--- src/rtl/gp_arbiter.sv ---
// Round-robin arbiter sharing the graphics painter between NUM_REQ drawing clients.
// Optional coordinate clipping and out-of-screen command dropping: define GP_ARB_CLIP_EN.
module gp_arbiter #(
    parameter int unsigned NUM_REQ = 4,
    parameter int unsigned SCR_W   = 640,
    parameter int unsigned SCR_H   = 480
) (
    input  logic                  clk,
    input  logic                  rst_n,
    input  logic [NUM_REQ-1:0]    req,
    input  logic [NUM_REQ-1:0]    req_opcode,
    input  logic [NUM_REQ*10-1:0] req_tl_x,
    input  logic [NUM_REQ*9-1:0]  req_tl_y,
    input  logic [NUM_REQ*10-1:0] req_br_x,
    input  logic [NUM_REQ*9-1:0]  req_br_y,
    input  logic [NUM_REQ*12-1:0] req_arg,
    output logic [NUM_REQ-1:0]    done,
    output logic                  busy,
    output logic [2:0]            grant_id,
    input  logic                  gp_finish,
    output logic                  gp_en,
    output logic                  gp_opcode,
    output logic [9:0]            gp_tl_x,
    output logic [8:0]            gp_tl_y,
    output logic [9:0]            gp_br_x,
    output logic [8:0]            gp_br_y,
    output logic [11:0]           gp_arg
);

    localparam int unsigned IdxW = (NUM_REQ > 1) ? $clog2(NUM_REQ) : 1;

    if (NUM_REQ < 2 || NUM_REQ > 8 || SCR_W > 1024 || SCR_H > 512 || SCR_W < 1 || SCR_H < 1)
    begin : g_bad_cfg
        $error("gp_arbiter: unsupported parameter set");
    end

`ifdef GP_ARB_CLIP_EN
    localparam logic [9:0] MaxX = 10'(SCR_W - 1);
    localparam logic [8:0] MaxY = 9'(SCR_H - 1);

    typedef enum logic [1:0] {StIdle, StIssue, StRelease, StDrop} state_e;
`else
    typedef enum logic [1:0] {StIdle, StIssue, StRelease} state_e;
`endif

    state_e       state;
    logic [2:0]   rr_ptr;

    logic         win_found;
    logic [2:0]   win_idx;
    logic         win_opcode;
    logic [9:0]   win_tl_x;
    logic [8:0]   win_tl_y;
    logic [9:0]   win_br_x;
    logic [8:0]   win_br_y;
    logic [11:0]  win_arg;
    logic         win_drop;

    logic [NUM_REQ-1:0] owner_onehot;
    logic [2:0]         ptr_next;

    // Scan from rr_ptr upward with wrap; the first requester found wins.
    always_comb begin
        int unsigned      cand;
        logic [IdxW-1:0]  ci;
        win_found  = 1'b0;
        win_idx    = '0;
        win_opcode = 1'b0;
        win_tl_x   = '0;
        win_tl_y   = '0;
        win_br_x   = '0;
        win_br_y   = '0;
        win_arg    = '0;
        cand       = 0;
        ci         = '0;
        for (int unsigned i = 0; i < NUM_REQ; i++) begin
            cand = 32'(rr_ptr) + i;
            if (cand >= NUM_REQ) cand = cand - NUM_REQ;
            ci = cand[IdxW-1:0];
            if (!win_found && req[ci]) begin
                win_found  = 1'b1;
                win_idx    = 3'(cand);
                win_opcode = req_opcode[ci];
                win_tl_x   = req_tl_x[10*ci +: 10];
                win_tl_y   = req_tl_y[9*ci +: 9];
                win_br_x   = req_br_x[10*ci +: 10];
                win_br_y   = req_br_y[9*ci +: 9];
                win_arg    = req_arg[12*ci +: 12];
            end
        end
`ifdef GP_ARB_CLIP_EN
        if (win_br_x > MaxX) win_br_x = MaxX;
        if (win_br_y > MaxY) win_br_y = MaxY;
        win_drop = (win_tl_x > MaxX) || (win_tl_y > MaxY);
`else
        win_drop = 1'b0;
`endif
    end

    always_comb begin
        for (int unsigned i = 0; i < NUM_REQ; i++) begin
            owner_onehot[i] = (grant_id == 3'(i));
        end
    end

    assign ptr_next = (grant_id == 3'(NUM_REQ - 1)) ? 3'd0 : grant_id + 3'd1;
    assign busy     = (state != StIdle);

    always_ff @(posedge clk) begin
        if (!rst_n) begin
            state     <= StIdle;
            rr_ptr    <= '0;
            done      <= '0;
            grant_id  <= '0;
            gp_en     <= 1'b0;
            gp_opcode <= 1'b0;
            gp_tl_x   <= '0;
            gp_tl_y   <= '0;
            gp_br_x   <= '0;
            gp_br_y   <= '0;
            gp_arg    <= '0;
        end else begin
            done <= '0;
            unique case (state)
                StIdle: begin
                    // A painter still holding finish from a previous command blocks new grants.
                    if (win_found && !gp_finish) begin
                        grant_id <= win_idx;
                        if (win_drop) begin
`ifdef GP_ARB_CLIP_EN
                            state <= StDrop;
`endif
                        end else begin
                            gp_en     <= 1'b1;
                            gp_opcode <= win_opcode;
                            gp_tl_x   <= win_tl_x;
                            gp_tl_y   <= win_tl_y;
                            gp_br_x   <= win_br_x;
                            gp_br_y   <= win_br_y;
                            gp_arg    <= win_arg;
                            state     <= StIssue;
                        end
                    end
                end
                StIssue: begin
                    if (gp_finish) begin
                        gp_en <= 1'b0;
                        state <= StRelease;
                    end
                end
                StRelease: begin
                    if (!gp_finish) begin
                        done   <= owner_onehot;
                        rr_ptr <= ptr_next;
                        state  <= StIdle;
                    end
                end
`ifdef GP_ARB_CLIP_EN
                StDrop: begin
                    done   <= owner_onehot;
                    rr_ptr <= ptr_next;
                    state  <= StIdle;
                end
`endif
                default: state <= StIdle;
            endcase
        end
    end

endmodule
--- config.mk ---
export PLATFORM = asap7
export DESIGN_NAME = gp_arbiter
export DESIGN_NICKNAME = d
export VERILOG_FILES = /design/src/rtl/gp_arbiter.sv
export SDC_FILE = /design/constraint.sdc
export NUM_CORES = 1
export LEC_CHECK = 0
export ABC_AREA = 1
export BUFFER_PORTS_ARGS = -buffer_cell BUFx2_ASAP7_75t_R
export CAP_MARGIN = 10
export CORE_MARGIN = 1
export CORE_UTILIZATION = 55
export CORNER = WC
export DETAILED_ROUTE_END_ITERATION = 12
export PLACE_DENSITY = 0.81
export SLEW_MARGIN = 20
export SYNTH_ARGS = -nofsm -noshare
export SYNTH_HDL_FRONTEND = slang
export SYNTH_SLANG_ARGS = --single-unit
export TNS_END_PERCENT = 30
--- constraint.sdc ---
# times in ps, capacitances in fF
create_clock -name clk -period 860 [get_ports clk]
set_clock_uncertainty 10 [all_clocks]
set_input_delay 86 -clock clk [delete_from_list [all_inputs] [get_ports clk]]
set_output_delay 86 -clock clk [all_outputs]
set_load 2 [all_outputs]
==> results.toml, run 1 <==
[routing]
vias_per_cell = 6.87
drt_iter0_markers = 194
drc = 0
num_vias = 14400
first_pass_iters = 3
wire_per_inst_um = 1.87
wl_um = 3920
ant_nets = 0

[final_layout]
area_growth_pct = 11.5
fill_cells = 1765
nets = 2167
mostFrequentLayoutCell = "NOR2x1"
final_area_um2 = 195
instances_no_fill = 2091
diodes = 0
drive_gt1_frac = 0.254
layout_common_cells = "NOR2x1, BUFx2, NAND2x1"

[floorplanning]
io_pins = 271
dieWidth_um = 19.8
start_util = 0.562
core-area_um2 = 312
die_area_um2 = 394
fp.dieH_um = 19.8
rows = 65

[critical_path]
cp-end-kind = "flop"
crit_type = "flop to flop"
path_common_cell = "AOI21x1"
critical_path.slowest_cell = "DFFHQNx3"
cp_max_fo = 40
required_ps = 938
startpoint_type = "flop"
slowest_delay_ps = 152
cp_cell_sequence = "INVx6 > NAND2x1 > AOI21x1 > NOR2x2 > NAND2x2 > BUFx6f > NOR2x1 > NOR3x1 > AOI21x1"
cp.arrival_ps = 781

[outcome]
status = "completed"

[sta]
setup_viol = 0
max_freq_mhz = 1420
min_period_ps = 703
setup_tns_ps = 0
worst_slew_pin_slew_ps = 275
rsz0062_at_grt = "no"
relSlewSlack = 0.141
slew_viol_final = 0
fin_crit_sh = 0.818
finalHoldViolCount = 0

[cts]
cts_setup_buffers = 0
hold_buffers = 0
clk_pin_slew_ps = 41
clock_sinks = 64
clock_path_buffers = 2
clkLatencyLatePin_ps = 96
cts_max_level = 3
clock-root-buffer = "BUFx4"
cts_buffers = 9
post_cts_resized = 0
cts_tree = "built"

[synth]
netlist_area_um2 = 175
synth_nets = 1989
netlist_instances = 1778
yosysSeqAreaShare = 0.107
ys_ff_latch = 64
yosysUniqueCellTypes = 26
syn_area_per_cell_um2 = 0.0985
yosys_warnings = 1

[worst_hold_path]
hold_path.class = "input port to flop"

[global_route]
grt_pass1_vias = 13900
grt_max_degree = 85
track_usage = 0.121
grt_pass1_wl_um = 6310
grt-ovfl-total = 0

[placement]
portBuffers = 270
dp_cells = 2069
placed_cell_area_um2 = 191
dpl.hpwl_um = 2950
place_congestion = 0.546

[power]
p_total_w = 0.000335
power.static_leakage_nw = 2120
power_density_nw_per_um2 = 1720
vdd_drop_max_mv = 0.697

[job]
maxCapViolCount = 0
synth_stat cells:
cell type,count,share of area
NAND2x2,3,0.0025
BUFx5,4,0.0027
NAND3x1,1,0.00092
DFFHQNx1,64,0.11
XNOR2x2,2,0.0018
OA21x2,57,0.033
NOR2x1,521,0.26
OA211x2,2,0.0013
INVx1,174,0.043
OAI22x1,2,0.0017
INVx2,1,0.00033
AND3x1,2,0.0010
NAND2x1,222,0.11
AOI21x1,160,0.11
OR3x1,2,0.0010
NOR2x2,1,0.00083
AND2x2,107,0.053
AO21x1,157,0.078
AND5x1,4,0.0027
OAI21x1,56,0.037
NOR3x1,102,0.093
AOI211x1,1,0.0010
XOR2x2,1,0.00092
BUFx3,27,0.013
BUFx2,102,0.042
BUFx4,3,0.0017
state kept, by name, indices dropped and copies added, names as in the netlist:
register   flops
gp_arg        12
gp_br_x       10
gp_tl_x       10
gp_br_y        9
gp_tl_y        9
done           4
grant_id       3
rr_ptr         3
state          2
gp_en          1
gp_opcode      1
cell families after synthesis:
family | synth area share
AO/OA/AOI/OAI | 0.260
buffers and inverters | 0.104
AND/OR/NAND/NOR | 0.527
XOR/XNOR | 0.00275
flip-flops | 0.107
metrics by stage:
step	hold slack (ps)	utilization	setup slack, ps
floorplan	85.2	-	371
global placement	88.2	0.612	181
detailed placement	87.8	0.613	167
CTS	19.4	0.620	160
global route	17.0	0.626	131
finish	22.1	0.626	157
power breakdown:
group	total, W	leakage (nW)	internal [W]	switching, W
clock	0.0000639	38.9	0.0000349	0.0000289
combinational	0.000187	1900	0.0000781	0.000107
sequential	0.0000840	179	0.0000792	0.00000461
total	0.000335	2120	0.000192	0.000141
layer usage:
layer	up-vias	global-route usage	wire (um)	share of wire
M3	822	0.257	1910	0.49
M6	0	0	0	0
M7	-	0	0	0
M1	5941	-	-	-
M5	0	0.0340	194	0.050
M4	167	0.0278	432	0.11
M2	7433	0.266	1380	0.35
critical path, delay by kind of cell (launching register included):
kind	cells	cell delay [ps]
AO/OA/AOI/OAI	2	56
buffers and inverters	2	166
flip-flops	1	152
AND/OR/NAND/NOR	5	279
area by class of cell:
type                            count  area [um^2]  share of cell area
Inverter                          175         7.81              0.0400
Sequential cell                    64         18.7              0.0959
Timing Repair Buffer              303         24.5               0.126
Multi-Input combinational cell   1403          138               0.708
Clock buffer                       14         1.95              0.0100
Clock inverter                      2        0.175            0.000896
Tap cell                          130         3.79              0.0194
path summary, 6_finish.rpt:
| path | from | endpoint | slack (ps) | cells after the start |
|---|---|---|---|---|
| max reg2reg | rr_ptr[0] | gp_br_x[0] | 157 | 9 |
| min | rst_n | gp_en | 22 | 2 |
| min reg2reg | gp_tl_x[3] | gp_tl_x[3] | 89 | 2 |
| max | rr_ptr[0] | gp_br_x[0] | 157 | 9 |
No activity file was read; power rests on OpenSTA's default activity.
==> inputs of run 2 (changes only) <==
--- a/config.mk
+++ b/config.mk
@@ -5,11 +5,11 @@
 export SDC_FILE = /design/constraint.sdc
 export NUM_CORES = 1
 export LEC_CHECK = 0
-export ABC_AREA = 1
+export ABC_AREA = 0
 export BUFFER_PORTS_ARGS = -buffer_cell BUFx2_ASAP7_75t_R
 export CAP_MARGIN = 10
 export CORE_MARGIN = 1
-export CORE_UTILIZATION = 55
+export CORE_UTILIZATION = 52
 export CORNER = WC
 export DETAILED_ROUTE_END_ITERATION = 12
 export PLACE_DENSITY = 0.81
==> constraint.sdc (replaced) <==
# times in ps, capacitances in fF
create_clock -name clk -period 640 [get_ports clk]
set_clock_uncertainty 10 [all_clocks]
set_input_delay 64 -clock clk [delete_from_list [all_inputs] [get_ports clk]]
set_output_delay 64 -clock clk [all_outputs]
set_load 2 [all_outputs]
==> run 2 against run 1 <==
Effect of this change:
- clock power rose by 63%
- synthesized cell count fell by 7.8%
- clock-buffer cell count shrank 2
- die area is 3.2% lower
==> results.toml, run 2 <==
[synth]
syn_area_per_cell_um2 = 0.0975
synth.area.top_cells = "AND2x2, AO21x1, OA21x2"
netlist_area_um2 = 160
yosysUniqueCellTypes = 24
synth_top_cell_by_area = "AND2x2"
netlist_instances = 1639
ys_ff_latch = 64
async_reset_ff_frac = 0
yosysSeqAreaShare = 0.117
synth_nets = 1850
synth.top_cell.area_share = 0.311
synthFlopType = "DFFHQNx1"
synth.most_common_cell = "AND2x2"
synth_common_cells = "AND2x2, AO21x1, OA21x2"
yosys_warnings = 1

[routing]
num_vias = 15400
wire_per_inst_um = 2.22
wl_um = 4280
dr_wl_m4_um = 597
first_pass_iters = 4
highest_layer = "M5"
wl_m2_um = 1400
drc = 0
vias_per_cell = 7.96
ant_nets = 0
drt_iter0_markers = 279
detailroute.wirelength.m3_um = 2120

[final_layout]
drive_gt1_frac = 0.651
top_regs = "gp_arg (12), gp_br_x (10), gp_tl_x (10)"
largest_reg_flops = 12
fill_cells = 1723
multiInputGateArea_um2 = 126
diodes = 0
mostFrequentLayoutCell = "AND2x2"
area_growth_pct = 12.4
instances_no_fill = 1930
seq_area_um2 = 18.7
layout_common_cells = "AND2x2, AO21x1, BUFx2"
largest-register = "gp_arg"
nets = 2008

[sta]
min_period_ps = 595
finalHoldViolCount = 0
hold-worst-slack_ps = 12.4
max_freq_mhz = 1680
setup_tns_ps = 0
worst_slew_pin_slew_ps = 244
slew_viol_final = 0
relSlewSlack = 0.237
setup_viol = 0
fin_crit_sh = 0.930
rsz0062_at_grt = "no"

[cts]
clock-root-buffer = "BUFx4"
cts_buffers = 9
clock_sinks = 64
clkLatencyLatePin_ps = 97
clk_pin_slew_ps = 42
cts_setup_buffers = 0
cts_max_level = 3
clock_path_buffers = 2
cts_tree = "built"

[power]
p_clk_frac = 0.253
power_frac_seq = 0.258
intPower_w = 0.000283
power_density_nw_per_um2 = 2300
p_comb_frac = 0.489
power.static_leakage_nw = 2460
swShare = 0.309
p_total_w = 0.000413
vdd_drop_max_mv = 1.05
p_switching_w = 0.000127

[floorplanning]
fp.dieH_um = 19.5
die_area_um2 = 381
rows = 64
start_util = 0.528
core-area_um2 = 302
io_pins = 271
dieWidth_um = 19.5

[placement]
dpl.hpwl_um = 2910
portBuffers = 270
place_congestion = 0.569
dp_cells = 1906

[critical_path]
cp.arrival_ps = 679
r2r-start = "rr_ptr[1]"
cp_max_fo = 22
crit_type = "flop to flop"
cp-end-kind = "flop"
required_ps = 724
critPathLaunch = "rr_ptr[1]"
startpoint_type = "flop"

[outcome]
status = "completed"

[worst_hold_path]
hold_path.class = "input port to flop"
hp-start = "gp_finish"

[global_route]
grt-ovfl-total = 0
grt_pass1_wl_um = 6660
grt_max_degree = 118
track_usage = 0.131
grt_pass1_vias = 13900

[job]
maxCapViolCount = 0
-- run 2: cells by family (layout without fill, tap and decap cells) --
kind of cell	Yosys count	in the layout	share of synthesized area
XOR/XNOR	3	3	0.00301
buffers and inverters	231	394	0.0937
AND/OR/NAND/NOR	651	651	0.362
flip-flops	64	64	0.117
AO/OA/AOI/OAI	690	690	0.424
-- run 2: final timing paths --
path                 to  slack [ps]  cells past startpoint
min reg2reg   rr_ptr[2]          75                      1
max          gp_tl_x[8]          45                      9
min            state[1]          12                      3
max reg2reg  gp_tl_x[8]          45                      9
-- run 2: power by group through the flow --
stage	sequential, W	combinational [W]	clock (W)
2_1_floorplan	0.000109	0.000156	0
3_3_place_gp	0.000110	0.000197	0
3_5_place_dp	0.000110	0.000200	0
4_1_cts	0.000106	0.000200	0.000105
5_1_grt	0.000107	0.000211	0.000108
6_report	0.000106	0.000202	0.000104
-- run 2: metrics by stage --
stage | worst slack [ps] | cell area (um^2) | util
CTS | 49.2 | 177 | 0.587
finish | 44.7 | 180 | 0.594
global placement | 71.4 | 174 | 0.576
floorplan | 180 | 160 | -
detailed placement | 55.9 | 175 | 0.577
global route | 33.3 | 180 | 0.594
-- run 2: worst max-delay path, stage by stage (launching register included) --
cell      delay (ps)
DFFHQNx3         149
BUFx2             82
BUFx10            62
BUFx6f            40
AND2x2            35
AO21x1            36
AND2x2            32
OA211x2           49
OR4x1             56
OA21x2            38
-- run 2: final cells by class --
| cell class | count | area share |
|---|---|---|
| Clock buffer | 12 | 0.0124 |
| Tap cell | 128 | 0.0208 |
| Sequential cell | 64 | 0.104 |
| Multi-Input combinational cell | 1344 | 0.703 |
| Timing Repair Buffer | 309 | 0.140 |
| Inverter | 69 | 0.0174 |
| Clock inverter | 4 | 0.00235 |
-- run 2: layer usage --
| metal | vias up | GRT usage |
|---|---|---|
| M1 | 5943 | - |
| M2 | 8035 | 0.293 |
| M5 | 0 | 0.0337 |
| M6 | 0 | 0 |
| M4 | 173 | 0.0317 |
| M7 | - | 0 |
| M3 | 1220 | 0.276 |
-- run 2: timing repair --
item / 4_1_cts / 5_1_grt
hold buffers: 1 / 0
endpoints found under the hold margin: 1 / 0
resized for setup: 0 / 0
==> inputs of run 3 (changes only) <==
--- a/config.mk
+++ b/config.mk
@@ -9,7 +9,7 @@
 export BUFFER_PORTS_ARGS = -buffer_cell BUFx2_ASAP7_75t_R
 export CAP_MARGIN = 10
 export CORE_MARGIN = 1
-export CORE_UTILIZATION = 52
+export CORE_UTILIZATION = 55
 export CORNER = WC
 export DETAILED_ROUTE_END_ITERATION = 12
 export PLACE_DENSITY = 0.81
==> constraint.sdc (replaced) <==
# times in ps, capacitances in fF
create_clock -name clk -period 580 [get_ports clk]
set_clock_uncertainty 10 [all_clocks]
set_input_delay 58 -clock clk [delete_from_list [all_inputs] [get_ports clk]]
set_output_delay 58 -clock clk [all_outputs]
set_load 2 [all_outputs]
==> run 3 against run 2 <==
Effect of this change:
- hold slack gained 1.1 ps
- power grew 7.1%
- non-clock buffer count grew 7
- core utilization grew 3.5 points
- final cell count grew 0.16%
- combinational power grew 10%
- fmax grew 7.5%
- critical path depth shrank 2
- die area shrank 4.9%
- largest cell class unchanged
- highest routed layer unchanged
- global-route usage grew 0.68 points
- clock-buffer cell count shrank 1
==> results.toml, run 3 (synthesis results as in run 2) <==
[final_layout]
final_area_um2 = 179
nets = 2015
top_regs = "gp_arg (12), gp_br_x (10), gp_tl_x (10)"
drive_gt1_frac = 0.652
final_util = 0.629
largest_reg_flops = 12
area_growth_pct = 12.1
mostFrequentLayoutCell = "AND2x2"
diodes = 0
largest-register = "gp_arg"
layout_common_cells = "AND2x2, AO21x1, BUFx2"

[routing]
vias_per_cell = 7.89
dr_wl_m4_um = 677
drt_iter0_markers = 538
ant_nets = 0
num_vias = 15200
drc = 0
wl_m2_um = 1350
wire_per_inst_um = 2.21
detailroute.wirelength.m3_um = 2080
first_pass_iters = 6
wl_um = 4270

[floorplanning]
core-area_um2 = 285
io_pins = 271
start_util = 0.561
dieWidth_um = 19.0
die_area_um2 = 363
fp.dieH_um = 19.0
rows = 62

[placement]
placed_cell_area_um2 = 176
place_congestion = 0.574
dpl.hpwl_um = 2940
portBuffers = 270
dp_slack_ps = 53.9

[power]
vdd_drop_max_mv = 1.20
power_frac_seq = 0.266
p_switching_w = 0.000141
p_clk_frac = 0.231
power_density_nw_per_um2 = 2470
p_comb_frac = 0.503
intPower_w = 0.000299
swShare = 0.318
power.static_leakage_nw = 2430

[sta]
worst_slew_pin_slew_ps = 293
finalHoldViolCount = 0
rsz0062_at_grt = "no"
setup_viol = 0
timing.final.ws_setup_ps = 26.5
relSlewSlack = 0.0840
setup_tns_ps = 0
max_freq_mhz = 1810
slew_viol_final = 0
fin_crit_sh = 0.954
min_period_ps = 554

[cts]
cts_max_level = 3
cts_setup_buffers = 0
clock_path_buffers = 2
clock_sinks = 64
clkLatencyLatePin_ps = 97
clk_pin_slew_ps = 44
clock-root-buffer = "BUFx4"
cts_tree = "built"
cts_buffers = 9

[global_route]
grt_pass1_wl_um = 6630
grt_pass1_vias = 13900
grt_max_degree = 137
track_usage = 0.138
grt-ovfl-total = 0

[critical_path]
cp_top_family = "simple AND/OR/NAND/NOR gates"
cp.arrival_ps = 640
path_common_cell = "AND2x2"
reg2reg_depth = 7
critical_path.slowest_cell = "DFFHQNx3"
worst-path-stages = 7
cp_max_fo = 83
startpoint_type = "flop"
required_ps = 667
critPathBufInv = 1
slowest_delay_ps = 141
cp_cell_sequence = "BUFx5 > AND2x2 > AO21x1 > AND2x2 > OA211x2 > OR4x1 > OA21x2"
crit_type = "flop to flop"
cp-end-kind = "flop"

[worst_hold_path]
hold_path.class = "input port to flop"
holdPathStages = 3

[outcome]
status = "completed"

[job]
maxCapViolCount = 0
-- run 3: layout make-up --
type	count	area [um^2]
Sequential cell	64	18.7
Inverter	69	3.12
Multi-Input combinational cell	1344	126
Tap cell	124	3.62
Clock inverter	5	0.700
Clock buffer	11	1.79
Fill cell	1682	106
Timing Repair Buffer	316	24.9
-- run 3: repair_timing --
action                                 CTS  global route
gates resized for setup                  0             0
hold buffers                             1             1
endpoints found under the hold margin    2             1
-- run 3: power groups by stage --
stage | registers, W | clock network (W) | logic [W]
global placement | 0.000122 | 0 | 0.000218
finish | 0.000117 | 0.000102 | 0.000223
detailed placement | 0.000122 | 0 | 0.000220
global route | 0.000118 | 0.000106 | 0.000232
CTS | 0.000118 | 0.000102 | 0.000221
floorplan | 0.000121 | 0 | 0.000172
-- run 3: metal layers --
layer  track usage  share of wire
M3           0.284           0.49
M7               0              0
M4          0.0467           0.16
M2           0.306           0.32
M6               0              0
M5          0.0329          0.038
-- run 3: worst paths after layout --
| path | startpoint | to | slack, ps |
|---|---|---|---|
| worst min-delay path | req[3] | grant_id[2] | 13 |
| worst min register to register | rr_ptr[2] | rr_ptr[2] | 77 |
| worst max register to register | rr_ptr[1] | gp_tl_y[8] | 26 |
| worst max-delay path | rr_ptr[1] | gp_tl_y[8] | 26 |
-- run 3: stage by stage --
stage | hold WS [ps] | cells | power, W
detailed placement | 76.6 | 1913 | 0.000342
floorplan | 50.9 | 1639 | 0.000293
global route | 11.1 | 1933 | 0.000455
finish | 13.4 | 1933 | 0.000442
global placement | 78.9 | 1913 | 0.000339
CTS | 1.99 | 1930 | 0.000441
-- run 3: worst register-to-register path, stage by stage, from the launching register on --
cell and delay, ps:
DFFHQNx3 141, BUFx5 92, AND2x2 101, AO21x1 37
AND2x2 32, OA211x2 49, OR4x1 56, OA21x2 38
